## src/rtl/div_seq.sv

```systemverilog
// Multi-cycle radix-2 restoring divider for the HI/LO datapath (DIV/DIVU).
// One quotient bit per enabled clock, sign fix-up in a final cycle, early finish on divide-by-zero.
module div_seq #(
   parameter  int WIDTH = 32,
   localparam int CNT_W = $clog2(WIDTH + 1)
) (
   input  logic             clk,
   input  logic             rst,
   input  logic             clk_en,
   input  logic             module_en,
   input  logic             start_div,
   input  logic             abort,
   input  logic             is_signed,
   input  logic [WIDTH-1:0] dividend,
   input  logic [WIDTH-1:0] divisor,
   output logic             ready,
   output logic             done,
   output logic [WIDTH-1:0] quotient,
   output logic [WIDTH-1:0] remainder,
   output logic             div_by_zero
);

   typedef enum logic [1:0] {IDLE, CALC, FIX} state_t;

   state_t           state;
   state_t           next_state;
   logic             accept;
   logic             finish_op;
   logic [CNT_W-1:0] count;
   logic [WIDTH-1:0] dividend_shift;
   logic [WIDTH-1:0] partial_rem;
   logic [WIDTH-1:0] divisor_reg;
   logic             q_neg;
   logic             r_neg;
   logic             zero_flag;
   logic [WIDTH-1:0] dividend_mag;
   logic [WIDTH-1:0] divisor_mag;
   logic [WIDTH:0]   shifted;
   logic [WIDTH-1:0] diff;
   logic             trial_ok;
   logic [WIDTH-1:0] q_fix;
   logic [WIDTH-1:0] r_fix;

   assign accept = (state == IDLE) & start_div & module_en & clk_en & ~abort;

   always_ff @(posedge clk) begin
      if (rst) begin
         state <= IDLE;
      end else if (clk_en) begin
         state <= next_state;
      end
   end

   always_comb begin
      next_state = state;
      case (state)
         IDLE: begin
            if (accept) begin
               next_state = (divisor == '0) ? FIX : CALC;
            end
         end
         CALC: begin
            if (abort) begin
               next_state = IDLE;
            end else if (count == CNT_W'(1)) begin
               next_state = FIX;
            end
         end
         FIX:     next_state = IDLE;
         default: next_state = IDLE;
      endcase
   end

   always_comb begin
      ready     = (state == IDLE);
      finish_op = (state == FIX) & ~abort;
   end

   // Operand magnitudes; the most negative value maps onto itself, which the unsigned core handles
   always_comb begin
      dividend_mag = (is_signed & dividend[WIDTH-1]) ? (WIDTH'(0) - dividend) : dividend;
      divisor_mag  = (is_signed & divisor[WIDTH-1])  ? (WIDTH'(0) - divisor)  : divisor;
   end

   // When the trial subtraction fits, the result is below the divisor, so WIDTH bits suffice
   always_comb begin
      shifted  = {partial_rem, dividend_shift[WIDTH-1]};
      trial_ok = (shifted >= {1'b0, divisor_reg});
      diff     = shifted[WIDTH-1:0] - divisor_reg;
   end

   always_comb begin
      if (zero_flag) begin
         q_fix = '1;
         r_fix = dividend_shift;
      end else begin
         q_fix = q_neg ? (WIDTH'(0) - dividend_shift) : dividend_shift;
         r_fix = r_neg ? (WIDTH'(0) - partial_rem)    : partial_rem;
      end
   end

   // Quotient bits enter at the bottom of dividend_shift as dividend bits leave the top
   always_ff @(posedge clk) begin
      if (rst) begin
         count          <= '0;
         dividend_shift <= '0;
         partial_rem    <= '0;
         divisor_reg    <= '0;
         q_neg          <= 1'b0;
         r_neg          <= 1'b0;
         zero_flag      <= 1'b0;
      end else if (clk_en) begin
         if (accept) begin
            count       <= CNT_W'(WIDTH);
            partial_rem <= '0;
            divisor_reg <= divisor_mag;
            q_neg       <= is_signed & (dividend[WIDTH-1] ^ divisor[WIDTH-1]);
            r_neg       <= is_signed & dividend[WIDTH-1];
            zero_flag   <= (divisor == '0);
            dividend_shift <= (divisor == '0) ? dividend : dividend_mag;
         end else if (state == CALC) begin
            count          <= count - CNT_W'(1);
            dividend_shift <= {dividend_shift[WIDTH-2:0], trial_ok};
            partial_rem    <= trial_ok ? diff : shifted[WIDTH-1:0];
         end
      end
   end

   always_ff @(posedge clk) begin
      if (rst) begin
         done        <= 1'b0;
         quotient    <= '0;
         remainder   <= '0;
         div_by_zero <= 1'b0;
      end else if (clk_en) begin
         done <= finish_op;
         if (finish_op) begin
            quotient    <= q_fix;
            remainder   <= r_fix;
            div_by_zero <= zero_flag;
         end
      end
   end

endmodule

```

## config.mk

```make
export PLATFORM = ihp-sg13g2
export DESIGN_NAME = div_seq
export DESIGN_NICKNAME = d
export VERILOG_FILES = /design/src/rtl/div_seq.sv
export SDC_FILE = /design/constraint.sdc
export NUM_CORES = 1
export LEC_CHECK = 0
export ABC_AREA = 0
export ABC_CLOCK_PERIOD_IN_PS = 2600
export BUFFER_PORTS_ARGS = -buffer_cell sg13g2_buf_2
export CORE_UTILIZATION = 61
export DETAILED_ROUTE_END_ITERATION = 8
export PLACE_DENSITY = 0.86
export SKIP_CTS_REPAIR_TIMING = 1
export SLEW_MARGIN = 20
export SYNTH_ARGS = -nofsm -noshare
export SYNTH_HDL_FRONTEND = slang
export SYNTH_SLANG_ARGS = --single-unit
```

## constraint.sdc

```tcl
create_clock -name clk -period 2.6 [get_ports clk]
set_clock_uncertainty 0.05 [all_clocks]
set_input_delay 0.13 -clock clk [delete_from_list [all_inputs] [get_ports clk]]
set_output_delay 0.13 -clock clk [all_outputs]
set_load 0.05 [all_outputs]
```

# Word level (Yosys, flattened, before mapping)
# Cells that the tools add are included.
[word_totals] reg_bits=173 input_bits=71 wordCells=60
[op_classes] addsub=6 magnitude_cmp=1 n_eq_ne=5 muxes=19 bitwise_logic=10 reduce_logical=7
[op_table] cell="$mux 32" n=12
[op_table] cell="$sub 1x32->32 const A" n=4
[op_table] cell="$ge 33x32->1" n=1
[op_table] cell="$logic_not 32->1" n=1
[op_table] cell="$sub 32x32->32" n=1
[op_table] cell="$mux 6" n=2
[op_table] cell="$and 1x1->1" n=8
[op_table] cell="$mux 2" n=4
[op_table] cell="$eq 6x1->1 const B" n=1
[op_table] cell="$reduce_and 2->1" n=3
[op_table] cell="$sub 6x1->6 const B" n=1
[op_table] cell="$pmux 2 s2" n=1
[op_table] cell="$ne 3x3->1 const B" n=1
[op_table] cell="$reduce_and 3->1" n=1
[op_table] cell="$eq 2x1->1 const B" n=1
[op_table] cell="$eq 2x2->1 const B" n=1
[op_table] cell="$logic_not 2->1" n=1
[op_table] cell="$ne 2x1->1 const B" n=1
[op_table] cell="$reduce_bool 2->1" n=1
[op_table] cell="$not 1->1" n=1
[op_table] cell="$xor 1x1->1" n=1

# Logic depth before layout (Yosys ltp)
# Gate-level depths: netlist of run 1.
[logic_depth] word_depth=7 depth_mapped=15

# Least setup slack after synthesis of run 1
# No wires, ideal clock.
[synth_path] kind="input port to flip-flop" from="input port divisor[0]" to="register dividend_shift[13]" t_arrival_ns=1.933 required_time_ns=2.426 path_slack_ns=0.493 path_stages=15 n_path_buf=4 cell_sequence="nor4_2 > and4_2 > and4_1 > buf_8 > nand4_1 > buf_4 > nor4_2 > nand4_1 > buf_4 > and3_2 > buf_8 > and2_1 > xor2_1 > a221oi_1 > nor2_1"
[synth_between] elab_chain_len=3
[synth_rtl] element="start: declaration" line="15" rtl="input logic [WIDTH-1:0] divisor,"
[synth_rtl] element="$logic_not 32->1" line="120" rtl="dividend_shift <= (divisor == '0) ? dividend : dividend_mag;"
[synth_rtl] element="$mux 32" line="120"
[synth_rtl] element="$mux 32" line="113" rtl="if (accept) begin"
[synth_rtl] element="end signal: assignment" line="120"
[synth_rtl] element="end signal: assignment" line="123" rtl="dividend_shift <= {dividend_shift[WIDTH-2:0], trial_ok};"
[synth_rtl] element="end: declaration" line="30" rtl="logic [WIDTH-1:0] dividend_shift;"
# No other way between the ends.
# A chain may end at the register's enable or synchronous reset.

# Worst setup path after layout of run 1
[layout_path] from="input port divisor[20]" to="register state[1]"
[layout_between] elab_chain_len=4
[layout_rtl] element="$logic_not 32->1" line="59" rtl="next_state = (divisor == '0) ? FIX : CALC;"
[layout_rtl] element="$mux 2" line="59"
[layout_rtl] element="$mux 2" line="58" rtl="if (accept) begin"
[layout_rtl] element="$pmux 2 s2" line="56" rtl="case (state)"
[layout_rtl] element="end signal: assignment" line="50" rtl="state <= next_state;"
[layout_rtl] element="end: declaration" line="25" rtl="state_t state;"
# No other way between the ends. The select of a mux whose other input is x is not followed.

==> impl_metrics.json, run 1 <==
{
  "min_period_ns": 2.43,
  "io_pins": 138,
  "crit_slowest_cell": "dlygate4sd3_1",
  "diodes": 0,
  "required_ns": 2.80,
  "final_cell_mix": "nand2_1, o21ai_1, dfrbpq_1, tiehi, nor2_1",
  "worstPathMaxFanout": 5,
  "routabilityCongestion": 0.527,
  "max_cap_violations": 0,
  "grt_antenna_before_repair": 0,
  "core-area_um2": 36400,
  "crit_family": "simple AND/OR/NAND/NOR gates",
  "dieArea_um2": 52100,
  "synth_seq_area_share_pct": 37.2,
  "path_cells": "dlygate4sd3_1 -> buf_2 -> nor3_1 -> nand2_1 -> or3_2 -> nor4_2 -> nand4_1 -> buf_1 -> inv_1 -> nand4_1 -> a221oi_1 -> dlygate4sd3_1",
  "slew_headroom_pct": 81.7,
  "vias": 12700,
  "root_buffer": "buf_8",
  "netlist.area_leader.share_pct": 37.2,
  "wl_per_cell_um": 25.2,
  "failed_checks": "negative hold slack, max-fanout violations",
  "synth_area_leader_cell": "dfrbpq_1",
  "std_cell_rows": 50,
  "synth_cell_type_count": 37,
  "fill_cells": 1643,
  "final_common_cell": "nand2_1",
  "metal3_length_um": 21100,
  "die_w_um": 228,
  "path_buf_inv": 5,
  "metal4_length_um": 4220,
  "p_total_mw": 7.23,
  "drtIter0Drc": 1128,
  "drtPass1Iterations": 5,
  "start_util_pct": 62.6,
  "synth_area_leaders": "dfrbpq_1, o21ai_1, nand2_1",
  "synthToLayoutAreaGrowth_pct": 18.7,
  "tns_ns": 0,
  "ir_worst_vdd_mv": 4.97,
  "hold_class": "in2reg",
  "dp_hpwl_um": 39600,
  "htree_levels": 5,
  "cp.arrival_ns": 2.63,
  "max_stage_delay_ns": 0.40,
  "pwr_density_cell_nw_per_um2": 267,
  "fmax_ghz": 0.412,
  "cts_made_buffers": 49,
  "period_share_pct": 93.5,
  "power_leakage_nw": 753,
  "route.detailed.drc": 0,
  "cts_tree": "done",
  "finalHoldViolCount": 1,
  "grt_pass1_wl_um": 77100,
  "viasPerCell": 6.22,
  "drv_fanout": 1,
  "tightest_slew_ns": 0.459,
  "yosys_warnings": 1,
  "grt_pass1_vias": 11800,
  "drv_slew": 0,
  "cts_buffer_depth": 3,
  "num_tap_cells": 0,
  "setup_violations": 0,
  "critPathCaptureType": "flop",
  "final_layout_size_suffix_gt1_share_pct": 10.0,
  "worst_setup_path_start_kind": "input pin",
  "crit_type": "in2reg",
  "postSynthCellCount": 1666,
  "syn-cell-area_um2": 22800,
  "grt_overflow": 0,
  "ys_seq_elements": 173,
  "whs_ns": -0.00976,
  "final_antenna_net_count": 0,
  "dieHeight_um": 228,
  "avgSynthCellArea_um2": 13.7,
  "metal2_length_um": 26200,
  "final_nets": 2109,
  "clk_pin_slew_ns": 0.03,
  "grt_max_degree": 17,
  "clock_latency_ns": 0.38,
  "port_buffers": 137,
  "clock_sinks": 173,
  "status": "finished, violations left",
  "routed_wl_um": 51500,
  "grt_usage_pct": 12.4
}
-- report_power, final --
part	total (mW)	internal (mW)	switching (mW)
sequential	3.68	3.65	0.0357
clock	2.74	1.84	0.904
combinational	0.795	0.334	0.461
total	7.23	5.82	1.40
-- final timing paths --
path	from	end	slack, ns	cells after the start
max	divisor[20]	state[1]	0.17	12
min	divisor[8]	divisor_reg[8]	-0.01	4
max reg2reg	partial_rem[5]	partial_rem[24]	0.21	11
min reg2reg	remainder[21]	remainder[21]	0.24	2
-- kinds of logic (layout without fill, tap and decap cells) --
| family | Yosys count | after routing | synth area share, % |
|---|---|---|---|
| AOI/OAI and AO/OA | 392 | 392 | 16.6 |
| xor gates and xnor gates | 185 | 185 | 11.8 |
| buffers and inverters | 220 | 431 | 7.85 |
| DFF | 173 | 173 | 37.2 |
| muxes | 2 | 2 | 0.159 |
| other | 1 | 173 | 0.0319 |
| and+or+nand+nor | 693 | 693 | 26.4 |
-- cell type report --
type / instances / area, µm² / area share (%)
Multi-Input combinational cell: 1272 / 12500 / 46.3
Sequential cell: 173 / 8480 / 31.4
Clock inverter: 13 / 70.8 / 0.262
Timing Repair Buffer: 312 / 2900 / 10.7
Inverter: 57 / 310 / 1.15
Clock buffer: 49 / 1500 / 5.57
Tie cell: 173 / 1260 / 4.65
-- metal layers --
layer	track usage [%]	share of wire [%]	vias up
Metal2	32.5	51	5814
Metal5	0	0.039	-
Metal4	0.571	8.2	5
Metal3	18.3	41	626
Metal1	-	-	6299
-- worst min-delay path, delay by kind of cell --
family	cells	cell delay (ns)
simple gates	2	0.11
buf+inv	1	0.07
xor+xnor	1	0.07
-- metrics by stage --
step | area [µm²] | setup slack (ns) | hold slack (ns) | std cells | utilization (%)
after floorplan | 24000 | 0.493 | 0.181 | 1838 | -
after global placement | 24800 | 0.143 | 0.234 | 1945 | 68.0
after global routing | 27000 | -0.00933 | 0.00146 | 2049 | 74.2
final | 27000 | 0.170 | -0.00976 | 2049 | 74.2
after detailed placement | 24800 | -0.0188 | 0.237 | 1945 | 68.0
after CTS | 26300 | 0.236 | -0.115 | 2007 | 72.4
-- Yosys cell counts (all sizes together) --
cell         number
dfrbpq          173
nor3             53
buf             162
a21oi           140
nand4            29
or4               8
xor2             70
or3               9
and3             13
o21ai           188
tiehi             1
and2             20
a22oi            31
nand3b           15
dlygate4sd2       1
a21o             12
nand3            32
mux2              2
inv              57
nor2b            37
or2              22
nand2           232
and4              4
xnor2           115
nand2b           51
a221oi           21
nor2            147
nor4             21
No activity file was read; power rests on OpenSTA's default activity.
==> run 2: changes to the inputs <==
- BUFFER_PORTS_ARGS: -buffer_cell sg13g2_buf_2 -> unset
- CORE_UTILIZATION: 61 -> 65
- DONT_BUFFER_PORTS: unset -> 1
==> impl_metrics.json, run 2 (synthesized netlist as in run 1, its figures left out) <==
{
  "status": "finished, violations left",
  "failed_checks": "max-fanout violations",
  "cts_buffer_depth": 3,
  "setup_violations": 0,
  "finalHoldViolCount": 0,
  "viasPerCell": 6.49,
  "slew_headroom_pct": 64.1,
  "final_layout_size_suffix_gt1_share_pct": 3.52,
  "path_cells": "nor4_2 -> and4_2 -> and4_1 -> nand4_1 -> nor4_2 -> nand4_1 -> buf_1 -> and3_2 -> buf_1 -> nand2_1 -> xnor2_1 -> dlygate4sd3_1 -> nand2_1 -> a21oi_1",
  "stdcell_count": 1933,
  "dieHeight_um": 222,
  "use_metal2_pct": 32.2,
  "drv_fanout": 3,
  "drtPass1Iterations": 4,
  "final_cell_mix": "nand2_1, o21ai_1, dfrbpq_1, tiehi, nor2_1",
  "fill_cells": 1434,
  "tns_ns": 0,
  "io_pins": 138,
  "max_cap_violations": 0,
  "period_share_pct": 95.9,
  "cts_made_buffers": 49,
  "grt_antenna_before_repair": 0,
  "hold_class": "in2reg",
  "required_ns": 2.80,
  "ir_worst_vdd_mv": 4.65,
  "drtIter0Drc": 962,
  "crit_type": "in2reg",
  "worst_setup_path_start_kind": "input pin",
  "path_buf_inv": 3,
  "cp.arrival_ns": 2.69,
  "diodes": 0,
  "clock_latency_ns": 0.37,
  "tightest_slew_ns": 0.900,
  "crit_slowest_cell": "dlygate4sd3_1",
  "min_period_ns": 2.49,
  "grt_usage_pct": 12.5,
  "place_inst": 1791,
  "dieArea_um2": 49300,
  "critPathCaptureType": "flop",
  "final_nets": 1993,
  "routed_wl_um": 51400,
  "crit_family": "simple AND/OR/NAND/NOR gates",
  "drv_slew": 0,
  "routabilityCongestion": 0.524,
  "worstPathMaxFanout": 8,
  "num_tap_cells": 0,
  "grt_busiest_layer": "Metal2",
  "wl_per_cell_um": 26.6,
  "fmax_ghz": 0.401,
  "grt_pass1_wl_um": 73800,
  "htree_levels": 5,
  "crit_start": "divisor[0]",
  "start_util_pct": 65.8,
  "dp_hpwl_um": 36200,
  "std_cell_rows": 49,
  "max_stage_delay_ns": 0.40,
  "reg2reg_from": "partial_rem[16]",
  "port_buffers": 0,
  "cts_tree": "done",
  "power_leakage_nw": 699,
  "clock_sinks": 173,
  "final_common_cell": "nand2_1",
  "final_antenna_net_count": 0,
  "pwr_density_cell_nw_per_um2": 275,
  "grtUsagemetal4_pct": 0.196,
  "grt_max_degree": 96,
  "die_w_um": 222,
  "root_buffer": "buf_8",
  "synthToLayoutAreaGrowth_pct": 15.5,
  "grt_overflow": 0,
  "gr-usage-metal3_pct": 18.9,
  "clk_pin_slew_ns": 0.03,
  "worstHoldStart": "dividend[4]",
  "vias": 12500,
  "route.detailed.drc": 0,
  "core-area_um2": 34600,
  "grt_pass1_vias": 11400
}
[run 2: power by group]
part | internal (mW) | switching (mW)
registers | 3.65 | 0.0373
logic | 0.340 | 0.441
clock network | 1.84 | 0.913
total | 5.83 | 1.39
[run 2: metrics by stage]
step                      utilization (%)  total power [mW]  hold slack [ns]  setup slack (ns)  area [µm²]
final                                76.0              7.22           0.0148             0.106       26300
after global routing                 76.0              7.41          0.00454           -0.0125       26300
after global placement               67.6              4.34            0.173             0.266       23400
after detailed placement             67.6              4.36            0.173             0.116       23400
after CTS                            72.2              7.09           -0.217             0.286       25000
after floorplan                         -              4.27            0.181             0.493       24000
[run 2: worst paths after layout]
check        depth (start not counted)  slack [ns]                end
max                                 14        0.11  dividend_shift[1]
min reg2reg                          2        0.28           count[2]
max reg2reg                         13        0.21    partial_rem[17]
min                                  5        0.01  dividend_shift[5]
[run 2: metal layers]
layer / share of wire (%) / wire, µm
Metal2: 51 / 26200
Metal3: 41 / 20900
Metal4: 8.5 / 4360
Metal5: 0.051 / 26
[run 2: tightest hold or removal path: cells and delay by family]
kind / cells / cell delay, ns
compound gates: 1 / 0.05
simple gates: 3 / 0.14
xor+xnor: 1 / 0.07
[run 2: final cells by class]
type | instances | area (µm²) | area share, %
clock inverters | 13 | 70.8 | 0.269
tie cells | 173 | 1260 | 4.78
inverters | 57 | 310 | 1.18
multi-input cells | 1272 | 12500 | 47.5
repair buffers | 196 | 2180 | 8.30
flip-flops and latches | 173 | 8480 | 32.2
clock buffers | 49 | 1500 | 5.72
==> run 3: changes to the inputs <==
- ABC_CLOCK_PERIOD_IN_PS: 2600 -> 2480
- clock period: 2.6 -> 2.48 ns (I/O delays scaled with it)
==> impl_metrics.json, run 3 (synthesized netlist as in run 1, its figures left out) <==
{
  "dp_hpwl_um": 37400,
  "std_cell_rows": 49,
  "final_common_cell": "nand2_1",
  "wl_per_cell_um": 27.2,
  "drtIter0Drc": 996,
  "drv_slew": 0,
  "dieArea_um2": 49300,
  "clock_latency_ns": 0.37,
  "worst_setup_path_start_kind": "input pin",
  "cts_tree": "done",
  "crit_slowest_cell": "dlygate4sd3_1",
  "core-area_um2": 34600,
  "fmax_ghz": 0.426,
  "cts_made_buffers": 49,
  "diodes": 0,
  "postPlaceCellArea_um2": 23500,
  "cts_buffer_depth": 3,
  "min_period_ns": 2.35,
  "status": "finished, violations left",
  "ff2ff_path_depth": 12,
  "grt_antenna_before_repair": 0,
  "route.detailed.drc": 0,
  "viasPerCell": 6.54,
  "drtPass1Iterations": 5,
  "ir_worst_vdd_mv": 6.09,
  "period_share_pct": 94.7,
  "routabilityCongestion": 0.518,
  "drv_fanout": 2,
  "tightest_slew_ns": 0.510,
  "grt_usage_pct": 12.9,
  "cp.arrival_ns": 2.54,
  "finalHoldViolCount": 1,
  "vias": 12700,
  "final_nets": 2007,
  "regArea_um2": 8480,
  "min_path_cells": 4,
  "root_buffer": "buf_8",
  "max_cap_violations": 0,
  "routed_wl_um": 53000,
  "die_w_um": 222,
  "tns_ns": 0,
  "worstPathMaxFanout": 8,
  "hold_class": "in2reg",
  "htree_levels": 5,
  "final_layout_size_suffix_gt1_share_pct": 3.95,
  "required_ns": 2.67,
  "grt_pass1_vias": 11400,
  "grt_overflow": 0,
  "io_pins": 138,
  "utilization_pct": 76.4,
  "failed_checks": "negative hold slack, max-fanout violations",
  "multi_input_area_um2": 12500,
  "reg2reg_from": "partial_rem[0]",
  "fill_cells": 1464,
  "r2r_slack_ns": 0.14,
  "whs_ns": -0.0330,
  "clock_sinks": 173,
  "dieHeight_um": 222,
  "whs_endpoint": "divisor_reg[9]",
  "slew_headroom_pct": 79.7,
  "setup_violations": 0,
  "design_area_um2": 26400,
  "path_cells": "nor4_2 -> and4_2 -> and4_1 -> nand4_1 -> nor4_2 -> nand4_1 -> buf_1 -> and3_2 -> o21ai_1 -> xnor2_1 -> dlygate4sd3_1 -> nand2_1 -> a21oi_1",
  "max_stage_delay_ns": 0.38,
  "power_leakage_nw": 684,
  "grt_max_degree": 96,
  "pwr_density_cell_nw_per_um2": 288,
  "num_tap_cells": 0,
  "clk_pin_slew_ns": 0.03,
  "start_util_pct": 65.8,
  "final_antenna_net_count": 0,
  "crit_type": "in2reg",
  "synthToLayoutAreaGrowth_pct": 16.0,
  "timing.rr.end": "remainder[22]",
  "critPathCaptureType": "flop",
  "final_cell_mix": "nand2_1, o21ai_1, dfrbpq_1, tiehi, nor2_1",
  "port_buffers": 0,
  "worstHoldStart": "divisor[8]",
  "grt_pass1_wl_um": 76200
}
==> run 3: area by class of cell <==
| cell class | instances | area share [%] |
|---|---|---|
| clock inverter | 13 | 0.268 |
| clock buffer | 49 | 5.70 |
| tie | 173 | 4.75 |
| inverter | 57 | 1.17 |
| sequential | 173 | 32.1 |
| multi-input combinational | 1272 | 47.3 |
| timing repair buffer | 210 | 8.70 |
==> run 3: worst max-delay path by stage <==
stage,start,slack [ns],cells past startpoint,endpoint
after floorplan,divisor[0],0.38,15,dividend_shift[13]
after global placement,divisor[0],0.14,13,dividend_shift[21]
after detailed placement,divisor[0],0.03,13,dividend_shift[21]
after CTS,partial_rem[0],0.12,11,remainder[22]
after global routing,partial_rem[0],-0.06,12,remainder[22]
final,divisor[0],0.13,13,dividend_shift[27]
==> run 3: worst max-delay path: cells and delay by family <==
kind                   cells  cell delay, ns
buffers and inverters      2            0.55
AND/OR/NAND/NOR            8            1.58
AO/OA/AOI/OAI              2            0.17
XOR/XNOR                   1            0.11
==> run 3: through the flow <==
stage	setup slack, ns	hold slack [ns]	power (mW)	std cells
finish	0.130	-0.0330	7.61	1947
global route	-0.0552	0.00269	7.81	1947
CTS	0.121	-0.229	7.45	1865
detailed placement	0.0291	0.173	4.60	1803
global placement	0.142	0.175	4.58	1803
floorplan	0.379	0.175	4.47	1838
==> run 3: where the power goes <==
part	internal (mW)	total [mW]	switching, mW
Combinational	0.379	0.858	0.478
Clock	1.93	2.88	0.954
Sequential	3.83	3.86	0.0384
==> run 3: per-layer routing <==
metal	part of all wire, %	wire length (µm)	up-vias	GRT usage (%)
Metal5	0.11	56	-	0
Metal1	-	-	6090	-
Metal3	40	21200	792	19.0
Metal4	9.8	5200	8	0.427
Metal2	50	26500	5835	33.8
